`src/rtl/i2s_pkg.sv`:
```
// Shared definitions for the I2S transmitter: FSM state encoding and the
// frame-counter width helper.
package i2s_pkg;

  localparam logic [0:0] ST_IDLE = 1'b0;
  localparam logic [0:0] ST_RUN  = 1'b1;

  // Bits needed to count 0 .. 2*slot-1.
  function automatic int cnt_width(input int slot);
    if (slot <= 1) begin
      return 1;
    end else begin
      return $clog2(2 * slot);
    end
  endfunction

endpackage

```
`src/rtl/i2s_transmitter_if.sv`:
```
// Sample-pair handshake bus: the producer (master) offers a stereo pair,
// the transmitter (slave) accepts it when its holding register is empty.
interface i2s_transmitter_if #(
  parameter int WIDTH = 8
);
  logic             in_valid;
  logic             in_ready;
  logic [WIDTH-1:0] in_left;
  logic [WIDTH-1:0] in_right;

  modport master (output in_valid, output in_left, output in_right, input in_ready);
  modport slave  (input in_valid, input in_left, input in_right, output in_ready);
endinterface

```
`src/rtl/i2s_frame_timer.sv`:
```
// Frame timing for the I2S transmitter: owns the bit counter, the registered
// word-select line and the frame_start strobe that is high in the cycle
// before every edge that enters cnt=0.
module i2s_frame_timer
  import i2s_pkg::*;
#(
  parameter int SLOT = 8
) (
  input  logic sck,
  input  logic rst,
  input  logic en,
  output logic ws,
  output logic frame_start
);

  localparam int CW = cnt_width(SLOT);

  logic [0:0]    state_r;
  logic [CW-1:0] cnt_r;
  logic [CW-1:0] cnt_nxt_s;
  logic          ws_r;
  logic          wrap_s;
  logic          frame_start_s;

  // Next count, end-of-frame detect and frame-load strobe (en only matters here).
  always_comb begin
    cnt_nxt_s     = cnt_r + CW'(1);
    wrap_s        = (state_r == ST_RUN) && (cnt_r == CW'(2 * SLOT - 1));
    frame_start_s = 1'b0;
    if (state_r == ST_IDLE) begin
      frame_start_s = en;
    end else if (wrap_s) begin
      frame_start_s = en;
    end else begin
      frame_start_s = 1'b0;
    end
  end

  // State, counter and word select; ws is computed from the next count so it
  // stays aligned with cnt.
  always_ff @(posedge sck) begin
    if (!rst) begin
      state_r <= ST_IDLE;
      cnt_r   <= {CW{1'b0}};
      ws_r    <= 1'b1;
    end else begin
      case (state_r)
        ST_IDLE: begin
          cnt_r <= {CW{1'b0}};
          if (en) begin
            state_r <= ST_RUN;
            ws_r    <= 1'b0;
          end else begin
            state_r <= ST_IDLE;
            ws_r    <= 1'b1;
          end
        end
        ST_RUN: begin
          if (wrap_s) begin
            cnt_r <= {CW{1'b0}};
            if (en) begin
              state_r <= ST_RUN;
              ws_r    <= 1'b0;
            end else begin
              state_r <= ST_IDLE;
              ws_r    <= 1'b1;
            end
          end else begin
            state_r <= ST_RUN;
            cnt_r   <= cnt_nxt_s;
            ws_r    <= (cnt_nxt_s >= CW'(SLOT));
          end
        end
        default: begin
          state_r <= ST_IDLE;
          cnt_r   <= {CW{1'b0}};
          ws_r    <= 1'b1;
        end
      endcase
    end
  end

  assign ws          = ws_r;
  assign frame_start = frame_start_s;

endmodule

```
`src/rtl/i2s_transmitter.sv`:
```
// I2S bus master transmitter: one-entry holding register behind a
// valid/ready handshake, a 2*SLOT-bit frame shift register and the
// registered sd/underflow outputs. Timing comes from i2s_frame_timer.
module i2s_transmitter
  import i2s_pkg::*;
#(
  parameter int WIDTH = 8,
  parameter int SLOT  = 8
) (
  input  logic                sck,
  input  logic                rst,
  input  logic                en,
  i2s_transmitter_if.slave    in_bus,
  output logic                ws,
  output logic                sd,
  output logic                underflow
);

  localparam int FW = 2 * SLOT;

  logic             frame_start_s;
  logic             ws_s;
  logic             xfer_s;
  logic [FW-1:0]    frame_s;
  logic [WIDTH-1:0] hold_left_r;
  logic [WIDTH-1:0] hold_right_r;
  logic             hold_empty_r;
  logic [FW-1:0]    shift_r;
  logic             sd_r;
  logic             underflow_r;

  i2s_frame_timer #(.SLOT(SLOT)) u_timer (
    .sck         (sck),
    .rst         (rst),
    .en          (en),
    .ws          (ws_s),
    .frame_start (frame_start_s)
  );

  // Handshake transfer and the frame image: left MSB-first then right, each
  // zero-padded to SLOT bits; an empty holding register yields a silent frame.
  always_comb begin
    xfer_s  = in_bus.in_valid && hold_empty_r;
    frame_s = {FW{1'b0}};
    if (hold_empty_r) begin
      frame_s = {FW{1'b0}};
    end else begin
      frame_s = (FW'(hold_left_r) << (FW - WIDTH)) | (FW'(hold_right_r) << (SLOT - WIDTH));
    end
  end

  // Holding register: drained by a frame load, filled by a transfer (no bypass).
  always_ff @(posedge sck) begin
    if (!rst) begin
      hold_empty_r <= 1'b1;
      hold_left_r  <= {WIDTH{1'b0}};
      hold_right_r <= {WIDTH{1'b0}};
    end else if (frame_start_s && !hold_empty_r) begin
      hold_empty_r <= 1'b1;
    end else if (xfer_s) begin
      hold_empty_r <= 1'b0;
      hold_left_r  <= in_bus.in_left;
      hold_right_r <= in_bus.in_right;
    end else begin
      hold_empty_r <= hold_empty_r;
    end
  end

  // Shift register and sd: sd always takes the MSB one edge later, which gives
  // the one-bit I2S delay and lets the last bit spill into the next cnt=0 cycle.
  // Zeros shift in, so the register is empty while idle.
  always_ff @(posedge sck) begin
    if (!rst) begin
      shift_r <= {FW{1'b0}};
      sd_r    <= 1'b0;
    end else begin
      sd_r <= shift_r[FW-1];
      if (frame_start_s) begin
        shift_r <= frame_s;
      end else begin
        shift_r <= {shift_r[FW-2:0], 1'b0};
      end
    end
  end

  // Underflow pulse for the cnt=0 cycle of a frame loaded with no data.
  always_ff @(posedge sck) begin
    if (!rst) begin
      underflow_r <= 1'b0;
    end else begin
      underflow_r <= frame_start_s && hold_empty_r;
    end
  end

  assign ws              = ws_s;
  assign sd              = sd_r;
  assign underflow       = underflow_r;
  assign in_bus.in_ready = hold_empty_r;

endmodule
```
`src/flat_wrapper.sv`:
```
// flat-port wrapper written by rule: the top's interface ports become plain ports
module i2s_transmitter_flat import i2s_pkg::*;
#(
  parameter int WIDTH = 8,
  parameter int SLOT  = 8
)
  (sck, rst, en, ws, sd, underflow, in_bus_in_valid, in_bus_in_left, in_bus_in_right, in_bus_in_ready);
  i2s_transmitter_if #(.WIDTH(WIDTH)) in_bus_i ();
  input  logic sck;
  input  logic rst;
  input  logic en;
  output logic ws;
  output logic sd;
  output logic underflow;
  input wire logic [$bits(in_bus_i.in_valid)-1:0] in_bus_in_valid;
  input wire logic [$bits(in_bus_i.in_left)-1:0] in_bus_in_left;
  input wire logic [$bits(in_bus_i.in_right)-1:0] in_bus_in_right;
  output wire logic [$bits(in_bus_i.in_ready)-1:0] in_bus_in_ready;
  assign in_bus_i.in_valid = in_bus_in_valid;
  assign in_bus_i.in_left = in_bus_in_left;
  assign in_bus_i.in_right = in_bus_in_right;
  assign in_bus_in_ready = in_bus_i.in_ready;
  i2s_transmitter #(.WIDTH(WIDTH), .SLOT(SLOT)) u_core (.sck(sck), .rst(rst), .en(en), .in_bus(in_bus_i), .ws(ws), .sd(sd), .underflow(underflow));
endmodule
```
`config.mk`:
```
export PLATFORM = asap7
export DESIGN_NAME = i2s_transmitter_flat
export DESIGN_NICKNAME = d
export VERILOG_FILES = /design/src/rtl/i2s_pkg.sv /design/src/rtl/i2s_transmitter_if.sv /design/src/rtl/i2s_frame_timer.sv /design/src/rtl/i2s_transmitter.sv /design/src/flat_wrapper.sv
export SDC_FILE = /design/constraint.sdc
export NUM_CORES = 1
export LEC_CHECK = 0
export ABC_AREA = 0
export BUFFER_PORTS_ARGS = -buffer_cell BUFx2_ASAP7_75t_R
export CAP_MARGIN = 40
export CELL_PAD_IN_SITES_DETAIL_PLACEMENT = 0
export CELL_PAD_IN_SITES_GLOBAL_PLACEMENT = 2
export CORE_MARGIN = 1.5
export CORE_UTILIZATION = 38
export CORNER = TC
export DETAILED_ROUTE_END_ITERATION = 12
export PLACE_DENSITY = 0.79
export SLEW_MARGIN = 10
export SYNTH_ARGS = -nofsm -noshare
export SYNTH_HDL_FRONTEND = slang
export SYNTH_HIERARCHICAL = 1
export SYNTH_MINIMUM_KEEP_SIZE = 0
export SYNTH_SLANG_ARGS = --single-unit
```
`constraint.sdc`:
```
# times in ps, capacitances in fF
create_clock -name sck -period 310 [get_ports sck]
set_clock_uncertainty 15 [all_clocks]
set_input_delay 0 -clock sck [delete_from_list [all_inputs] [get_ports sck]]
set_output_delay 0 -clock sck [all_outputs]
set_load 3 [all_outputs]
```
==> results of run 1 <==
[Yosys cell counts]
library cell	count	area [um^2]
OR4x1	1	0.1021
INVx5	1	0.1021
AND3x1	6	0.5249
AO22x1	1	0.1312
OA211x2	16	1.866
AND2x4	2	0.2916
OR3x1	17	1.487
INVx1	22	0.9623
AO32x1	15	1.750
BUFx3	2	0.1750
DFFHQNx1	41	11.96
NOR2x1	16	1.400
BUFx2	4	0.2916
BUFx4f	1	0.1166
OAI21x1	3	0.3499
XOR2x2	1	0.1604
AOI21x1	1	0.1166
NAND2x1	1	0.08748
INVx3	1	0.07290
AND2x2	3	0.2624
BUFx6f	4	0.5832
[flip-flops by register name, summed over array words and instances (netlist names)]
name and cells:
u_core/shift_r 16, u_core/hold_left_r 8, u_core/hold_right_r 8, u_core/u_timer/cnt_r 4
u_core/in_bus.in_ready 1, u_core/sd 1, u_core/u_timer/state_r 1, u_core/u_timer/ws 1
u_core/underflow 1
[worst paths after layout]
kind | to | slack [ps] | cells past startpoint
max | u_core/in_bus.in_ready | 45 | 6
min | u_core/u_timer/ws | 3 | 6
max reg2reg | u_core/in_bus.in_ready | 45 | 6
min reg2reg | u_core/shift_r[0] | 43 | 2
[cell families (layout without fill, tap and decap cells)]
| group | after synthesis | in the layout | synth area share |
|---|---|---|---|
| DFF | 41 | 41 | 0.5246 |
| and+or+nand+nor | 46 | 46 | 0.1823 |
| xor gates and xnor gates | 1 | 1 | 0.007038 |
| buffers and inverters | 35 | 99 | 0.1011 |
| AOI/OAI and AO/OA | 36 | 36 | 0.1849 |
[worst register-to-register path: stages (launching register included)]
cell and delay, ps:
DFFHQNx1 74, OR4x1 52, AOI21x1 22, BUFx3 37, NOR2x1 20, OAI21x1 13
BUFx2 21
[per-layer routing]
layer  vias up  share of wire  GRT usage
M1         676              -          -
M5           0          0.053    0.01919
M7           -              0          0
M2         842           0.42    0.09350
M6           0              0          0
M3          60           0.46    0.08999
M4          17          0.066    0.02103
[per-stage QoR]
step / instances / hold WS, ps / total power, W / area, um^2 / setup WS [ps]
floorplan: 159 / -20.72 / 0.0002057 / 22.79 / 50.97
global placement: 231 / 13.43 / 0.0002116 / 25.28 / 68.55
detailed placement: 231 / 12.96 / 0.0002120 / 25.28 / 65.22
CTS: 279 / 1.020 / 0.0002885 / 28.82 / 46.43
global route: 279 / 1.540 / 0.0002948 / 28.82 / 34.45
finish: 279 / 2.548 / 0.0002871 / 28.82 / 45.37
[cell type report]
cell class / instances / area [um^2] / area share
multi-input cells: 83 / 8.529 / 0.2959
clock buffers: 7 / 0.5540 / 0.01922
inverters: 24 / 1.137 / 0.03945
well taps: 56 / 1.633 / 0.05665
repair buffers: 68 / 5.016 / 0.1740
flip-flops and latches: 41 / 11.96 / 0.4148
[where the power goes]
part	internal [W]	switching (W)	total, W
Clock	0.0000256	0.0000475	0.0000731
Sequential	0.000165	0.00000363	0.000168
Combinational	0.0000241	0.0000214	0.0000456
[cells in the final DEF (no fill, tap or decap)]
cell / Yosys / layout
AND2x4: 2 / 2
XOR2x2: 1 / 1
INVx5: 1 / 1
NOR2x1: 16 / 16
AO22x1: 1 / 1
OR3x1: 17 / 17
BUFx4f: 1 / 1
AO32x1: 15 / 15
INVx3: 1 / 1
INVx1: 22 / 22
BUFx2: 4 / 70
DFFHQNx1: 41 / 41
AND2x2: 3 / 3
AOI21x1: 1 / 1
OA211x2: 16 / 16
BUFx3: 2 / 4
AND3x1: 6 / 6
NAND2x1: 1 / 1
OAI21x1: 3 / 3
OR4x1: 1 / 1
==> impl_metrics.tcl, run 1 <==
set metrics [dict create \
    drt_pass1_iterations 2 \
    tns_ps 0 \
    ctsHoldBuffers 41 \
    required_ps 337 \
    post_drt_wl_per_cell_um 1.412 \
    area_growth_pct 26.49 \
    grt_pass1_vias 1626 \
    nets 243 \
    fp.dieW_um 10.74 \
    clock-root-buffer "BUFx2" \
    hpwl_um 260.5 \
    gp_congestion 0.5065 \
    post-route-min-period_ps 264.6 \
    clock_latency_ps 52 \
    synth_warnings 34 \
    startpoint "u_core/u_timer/cnt_r[0]" \
    powerDensity_mw_per_mm2 9962 \
    viasPerCell 5.717 \
    crit_family "flip-flops" \
    diodes 0 \
    final_util 0.4938 \
    status "finished, final reports clean" \
    cts_setup_buffers 0 \
    maxCapViolations 0 \
    tightest_slew_ps 116.3 \
    critPathBufInv 2 \
    port_buffers 23 \
    cp-end-kind "flip-flop" \
    path_class "flip-flop to flip-flop" \
    setup_viol 0 \
    row_count 28 \
    finalHoldViolCount 0 \
    cp_cell_sequence "OR4x1 -> AOI21x1 -> BUFx3 -> NOR2x1 -> OAI21x1 -> BUFx2" \
    wl_m3_um 181 \
    slew_headroom 0.6367 \
    drc 0 \
    io-pin-count 24 \
    period_share 0.8537 \
    syn-num-nets 179 \
    core_um2 58.38 \
    r2r-start "u_core/u_timer/cnt_r[0]" \
    power.leakage_nw 23.17 \
    n_fill_cell 310 \
    wl_m2_um 164 \
    synth.cell_area_um2 22.79 \
    ant_nets 0 \
    grt_max_degree 40 \
    avgSynthCellArea_um2 0.1433 \
    rsz0062_at_grt "no" \
    overflow 0 \
    die_y_um 10.74 \
    routed_wirelength_um 394 \
    critPathArrivalTime_ps 292 \
    cts_tree "done" \
    slowest_stage "DFFHQNx1" \
    maxSlewViolCount 0 \
    routed-via-count 1595 \
    grt_first_pass_wirelength_um 678 \
    worstHoldStart "en" \
    clkTransAtPathRegs_ps 35 \
    start_util 0.3904 \
    cts_made_buffers 5 \
    route.m4.wl_um 26 \
    slowest_delay_ps 74 \
    critPathLaunchType "flip-flop" \
    cts.sinks 41 \
    seq_area_frac_synth 0.5246 \
    die-area_um2 115.4 \
    htree_levels 2 \
    drive_gt1_frac 0.4439 \
    post_cts_resized 0 \
    fmax_mhz 3779 \
    max-clock-path-buffers 2 \
    synth_seq_cells 41 \
    critPathMaxFanout 11 \
    ir_drop_v 0.002371 \
    synth.distinct_cells 21 \
    grt_usage 0.04571 \
    hp-class "input pin to flip-flop" \
    netlist_instances 159 \
    drtIter0Drc 42 \
]
Power figures use the tool's default switching activity.
==> inputs of run 2 (changes only) <==
--- a/config.mk
+++ b/config.mk
@@ -6,15 +6,15 @@
 export NUM_CORES = 1
 export LEC_CHECK = 0
 export ABC_AREA = 0
-export BUFFER_PORTS_ARGS = -buffer_cell BUFx2_ASAP7_75t_R
 export CAP_MARGIN = 40
 export CELL_PAD_IN_SITES_DETAIL_PLACEMENT = 0
 export CELL_PAD_IN_SITES_GLOBAL_PLACEMENT = 2
 export CORE_MARGIN = 1.5
-export CORE_UTILIZATION = 38
+export CORE_UTILIZATION = 41
 export CORNER = TC
 export DETAILED_ROUTE_END_ITERATION = 12
-export PLACE_DENSITY = 0.79
+export DONT_BUFFER_PORTS = 1
+export PLACE_DENSITY = 0.78
 export SLEW_MARGIN = 10
 export SYNTH_ARGS = -nofsm -noshare
 export SYNTH_HDL_FRONTEND = slang
==> impl_metrics.tcl, run 2 (same netlist as run 1, synthesis figures left out) <==
set metrics [dict create \
    final_util 0.5301 \
    grt_max_degree 40 \
    cp-end-kind "flip-flop" \
    largestRegisters "u_core/shift_r: 16 flops, u_core/hold_left_r: 8 flops, u_core/hold_right_r: 8 flops" \
    path_class "flip-flop to flip-flop" \
    top_usage_layer "M2" \
    die_y_um 10.46 \
    reg2reg_slack_ps 30 \
    io-pin-count 24 \
    min_path_cells 5 \
    setup_viol 0 \
    drc 0 \
    cts_made_buffers 5 \
    finalHoldViolCount 0 \
    slowest_delay_ps 74 \
    grt_pass1_vias 1588 \
    slowest_stage "DFFHQNx1" \
    largest_reg_flops 16 \
    rsz0062_at_grt "no" \
    critPathArrivalTime_ps 309 \
    drive_gt1_frac 0.4364 \
    hp-class "input pin to flip-flop" \
    final_cell_mix "BUFx2 (67), DFFHQNx1 (41), INVx1 (22)" \
    final_common_cell "BUFx2" \
    grt_usage 0.04604 \
    r2r-start "u_core/u_timer/cnt_r[0]" \
    area_growth_pct 25.46 \
    hpwl_um 243.6 \
    ir_drop_v 0.002200 \
    grt_use_m4 0.02446 \
    row_count 27 \
    post-route-min-period_ps 279.6 \
    critPathMaxFanout 10 \
    maxCapViolations 0 \
    use_m3 0.08594 \
    die-area_um2 109.3 \
    cts_setup_buffers 0 \
    powerDensity_mw_per_mm2 10270 \
    status "finished, final reports clean" \
    regToRegEndpoint "u_core/in_bus.in_ready" \
    reg2reg_depth 7 \
    tns_ps 0 \
    overflow 0 \
    critPathLaunchType "flip-flop" \
    cts.sinks 41 \
    routed_wirelength_um 394 \
    viasPerCell 5.953 \
    slew_headroom 0.6361 \
    holdPathEnd "u_core/u_timer/state_r" \
    post_drt_wl_per_cell_um 1.438 \
    core_um2 53.93 \
    drtIter0Drc 37 \
    clock-root-buffer "BUFx2" \
    start_util 0.4226 \
    crit_path_frequent_cell "BUFx2" \
    clkTransAtPathRegs_ps 35 \
    worstHoldStart "en" \
    nets 239 \
    required_ps 339 \
    routed-via-count 1631 \
    period_share 0.9019 \
    gp_congestion 0.5113 \
    tightest_slew_ps 116.4 \
    cts_tree "done" \
    grt_first_pass_wirelength_um 665 \
    fp.dieW_um 10.46 \
    cp_cell_sequence "OR4x1 -> AOI21x1 -> BUFx3 -> NOR2x1 -> OAI21x1 -> BUFx2 -> BUFx2" \
    drt_pass1_iterations 4 \
    max-clock-path-buffers 2 \
    grtUsagem2 0.09889 \
    stdcell_count 274 \
    largest-register "u_core/shift_r" \
    ant_nets 0 \
    clock_latency_ps 54 \
    place_inst 205 \
    diodes 0 \
    maxSlewViolCount 0 \
    port_buffers 0 \
    htree_levels 2 \
    fmax_mhz 3577 \
    power.leakage_nw 23.74 \
]
run 2: changes by cell type in the layout (fill, tap and decap cells not counted):
cell / change
INVx3: +1
BUFx6f: +1
BUFx3: -2
BUFx2: -3
run 2: final cells by class:
type / instances / area, um^2
Fill cell: 289 / 25.34
Clock buffer: 7 / 0.5540
Clock inverter: 1 / 0.07290
Inverter: 24 / 1.137
Tap cell: 54 / 1.575
Sequential cell: 41 / 11.96
Multi-Input combinational cell: 83 / 8.529
Timing Repair Buffer: 64 / 4.768
run 2: stage by stage:
step | total power [W] | area, um^2 | hold WS, ps | setup slack, ps
after floorplan | 0.0002057 | 22.79 | -20.72 | 50.97
after global placement | 0.0002046 | 23.52 | -15.22 | 72.82
after detailed placement | 0.0002049 | 23.52 | -15.95 | 67.63
after CTS | 0.0002928 | 28.52 | 0.9300 | 32.09
after global routing | 0.0003009 | 28.59 | 0.9744 | 20.24
final | 0.0002935 | 28.59 | 3.666 | 30.41
run 2: worst max-delay path: cells and delay by family, from the launching register on:
kind / cells / cell delay (ps)
AOI/OAI and AO/OA: 2 / 36
and+or+nand+nor: 2 / 69
buffers and inverters: 3 / 74
DFF: 1 / 74
run 2: repair_timing:
item	CTS	global route
hold buffers	60	1
endpoints found under the hold margin	41	6
endpoints found under the setup margin	0	0
resized for setup	0	0
run 2: worst max path at each step:
| stage | from | to | cells past startpoint |
|---|---|---|---|
| 3_5_place_dp | u_core/u_timer/cnt_r[0] | u_core/shift_r[5] | 5 |
| 2_1_floorplan | u_core/u_timer/cnt_r[0] | u_core/shift_r[0] | 6 |
| 3_3_place_gp | u_core/u_timer/cnt_r[0] | u_core/shift_r[6] | 5 |
| 5_1_grt | u_core/u_timer/cnt_r[0] | u_core/in_bus.in_ready | 7 |
| 4_1_cts | u_core/u_timer/cnt_r[0] | u_core/in_bus.in_ready | 7 |
| 6_report | u_core/u_timer/cnt_r[0] | u_core/in_bus.in_ready | 7 |
run 2: per-layer routing:
metal	vias to the layer above	wire length [um]	share of wire
M1	669	-	-
M3	62	175	0.44
M6	0	0	0
M4	15	37	0.094
M5	0	13	0.033
M2	885	168	0.43
M7	-	0	0
run 2: power by group:
part | total [W] | leakage, nW | internal (W) | switching [W]
combinational | 0.0000474 | 14.0 | 0.0000255 | 0.0000218
sequential | 0.000169 | 9.14 | 0.000165 | 0.00000386
clock | 0.0000776 | 0.622 | 0.0000268 | 0.0000508
total | 0.000294 | 23.7 | 0.000217 | 0.0000765
==> inputs of run 3 (changes only) <==
--- a/config.mk
+++ b/config.mk
@@ -6,14 +6,14 @@
 export NUM_CORES = 1
 export LEC_CHECK = 0
 export ABC_AREA = 0
+export BUFFER_PORTS_ARGS = -buffer_cell BUFx2_ASAP7_75t_R
 export CAP_MARGIN = 40
-export CELL_PAD_IN_SITES_DETAIL_PLACEMENT = 0
-export CELL_PAD_IN_SITES_GLOBAL_PLACEMENT = 2
+export CELL_PAD_IN_SITES_DETAIL_PLACEMENT = 1
+export CELL_PAD_IN_SITES_GLOBAL_PLACEMENT = 1
 export CORE_MARGIN = 1.5
-export CORE_UTILIZATION = 41
+export CORE_UTILIZATION = 45
 export CORNER = TC
 export DETAILED_ROUTE_END_ITERATION = 12
-export DONT_BUFFER_PORTS = 1
 export PLACE_DENSITY = 0.78
 export SLEW_MARGIN = 10
 export SYNTH_ARGS = -nofsm -noshare
==> impl_metrics.tcl, run 3 (same netlist as run 1, synthesis figures left out) <==
set metrics [dict create \
    status "finished, final reports clean" \
    gp_congestion 0.4877 \
    reg2reg_depth 6 \
    ir_drop_v 0.001995 \
    whs_ps 4.849 \
    core_um2 47.75 \
    io-pin-count 24 \
    rsz0062_at_grt "no" \
    start_util 0.4773 \
    port_buffers 23 \
    cp-end-kind "flip-flop" \
    power.leakage_nw 23.12 \
    final_cell_mix "BUFx2 (70), DFFHQNx1 (41), INVx1 (22)" \
    slew_headroom 0.5767 \
    maxCapViolations 0 \
    finalHoldViolCount 0 \
    worstHoldStart "rst" \
    cts.sinks 41 \
    place_ws_ps 54.59 \
    routed-via-count 1668 \
    setup_viol 0 \
    grt_pass1_vias 1654 \
    drive_gt1_frac 0.4439 \
    clock_latency_ps 54 \
    final_common_cell "BUFx2" \
    fmax_mhz 3614 \
    hpwl_um 273.9 \
    fp.dieW_um 10.12 \
    grt_first_pass_wirelength_um 723 \
    r2r-start "u_core/u_timer/cnt_r[0]" \
    drc 0 \
    overflow 0 \
    die-area_um2 102.3 \
    period_share 0.8926 \
    cts_tree "done" \
    drt_pass1_iterations 2 \
    min_path_cells 3 \
    reg2reg_slack_ps 33 \
    clkTransAtPathRegs_ps 35 \
    grt_usage 0.05568 \
    route.m4.wl_um 43 \
    largest-register "u_core/shift_r" \
    path_class "flip-flop to flip-flop" \
    holdPathEnd "u_core/u_timer/cnt_r[1]" \
    clock-root-buffer "BUFx2" \
    tightest_slew_ps 135.5 \
    max-clock-path-buffers 2 \
    hp-class "input pin to flip-flop" \
    routed_wirelength_um 431 \
    final-seq-area_um2 11.96 \
    htree_levels 2 \
    required_ps 337 \
    nets 242 \
    maxUsedRoutingLayer "M5" \
    multi_input_area_um2 8.529 \
    powerDensity_mw_per_mm2 10150 \
    post_drt_wl_per_cell_um 1.579 \
    regToRegEndpoint "u_core/in_bus.in_ready" \
    largestRegisters "u_core/shift_r: 16 flops, u_core/hold_left_r: 8 flops, u_core/hold_right_r: 8 flops" \
    die_y_um 10.12 \
    diodes 0 \
    area_growth_pct 25.65 \
    maxSlewViolCount 0 \
    n_fill_cell 366 \
    wl_m2_um 155 \
    cts_made_buffers 5 \
    drtIter0Drc 71 \
    critPathArrivalTime_ps 304 \
    critPathLaunchType "flip-flop" \
    postPlaceCellArea_um2 25.02 \
    final_cell_area_um2 28.64 \
    critPathMaxFanout 17 \
    grt_max_degree 40 \
    cts_setup_buffers 0 \
    final_util 0.5997 \
    wl_m3_um 221 \
    tns_ps 0 \
    largest_reg_flops 16 \
    worst_slack_ps 33.29 \
    viasPerCell 6.110 \
    post-route-min-period_ps 276.7 \
    ant_nets 0 \
    row_count 25 \
]
[run 3: where the power goes]
part           leakage (nW)  switching (W)  total (W)  internal (W)
clock                 0.622      0.0000499  0.0000766     0.0000268
combinational          13.4      0.0000212  0.0000450     0.0000238
sequential             9.14     0.00000437   0.000169      0.000165
total                  23.1      0.0000754   0.000291      0.000215
[run 3: how the worst max path moves through the flow]
stage	from	endpoint	slack [ps]	cells after the start
after floorplan	u_core/u_timer/cnt_r[0]	u_core/shift_r[0]	51	6
after global routing	u_core/u_timer/cnt_r[0]	u_core/in_bus.in_ready	25	6
after global placement	u_core/u_timer/cnt_r[0]	u_core/shift_r[6]	63	5
after CTS	u_core/u_timer/cnt_r[0]	u_core/in_bus.in_ready	34	6
after detailed placement	u_core/u_timer/cnt_r[0]	u_core/shift_r[14]	55	5
final	u_core/u_timer/cnt_r[0]	u_core/in_bus.in_ready	33	6
[run 3: metal layers]
metal  vias up  track usage
M1         675            -
M2         919       0.1059
M3          62       0.1143
M4          12      0.03465
M5           0      0.01585
M6           0            0
M7           -            0
[run 3: what timing repair did]
action,4_1_cts,5_1_grt
hold endpoints to repair,39,0
gates resized for setup,0,0
hold buffers,41,0
[run 3: area by class of cell]
type / count / share of cell area
inverter: 24 / 0.03971
timing repair buffer: 67 / 0.1721
multi-input combinational: 83 / 0.2979
sequential: 41 / 0.4175
tap: 50 / 0.05092
clock inverter: 1 / 0.002546
clock buffer: 7 / 0.01935
[run 3: critical path, cell delays in order (launching register included)]
cell,delay [ps]
DFFHQNx1,75
OR4x1,52
AOI21x1,20
BUFx3,46
NOR2x1,20
OAI21x1,14
BUFx2,22
[run 3: per-stage QoR]
step	power, W	instances
after detailed placement	0.0002120	224
final	0.0002908	273
after global routing	0.0002986	273
after floorplan	0.0002057	159
after CTS	0.0002911	273
after global placement	0.0002110	224
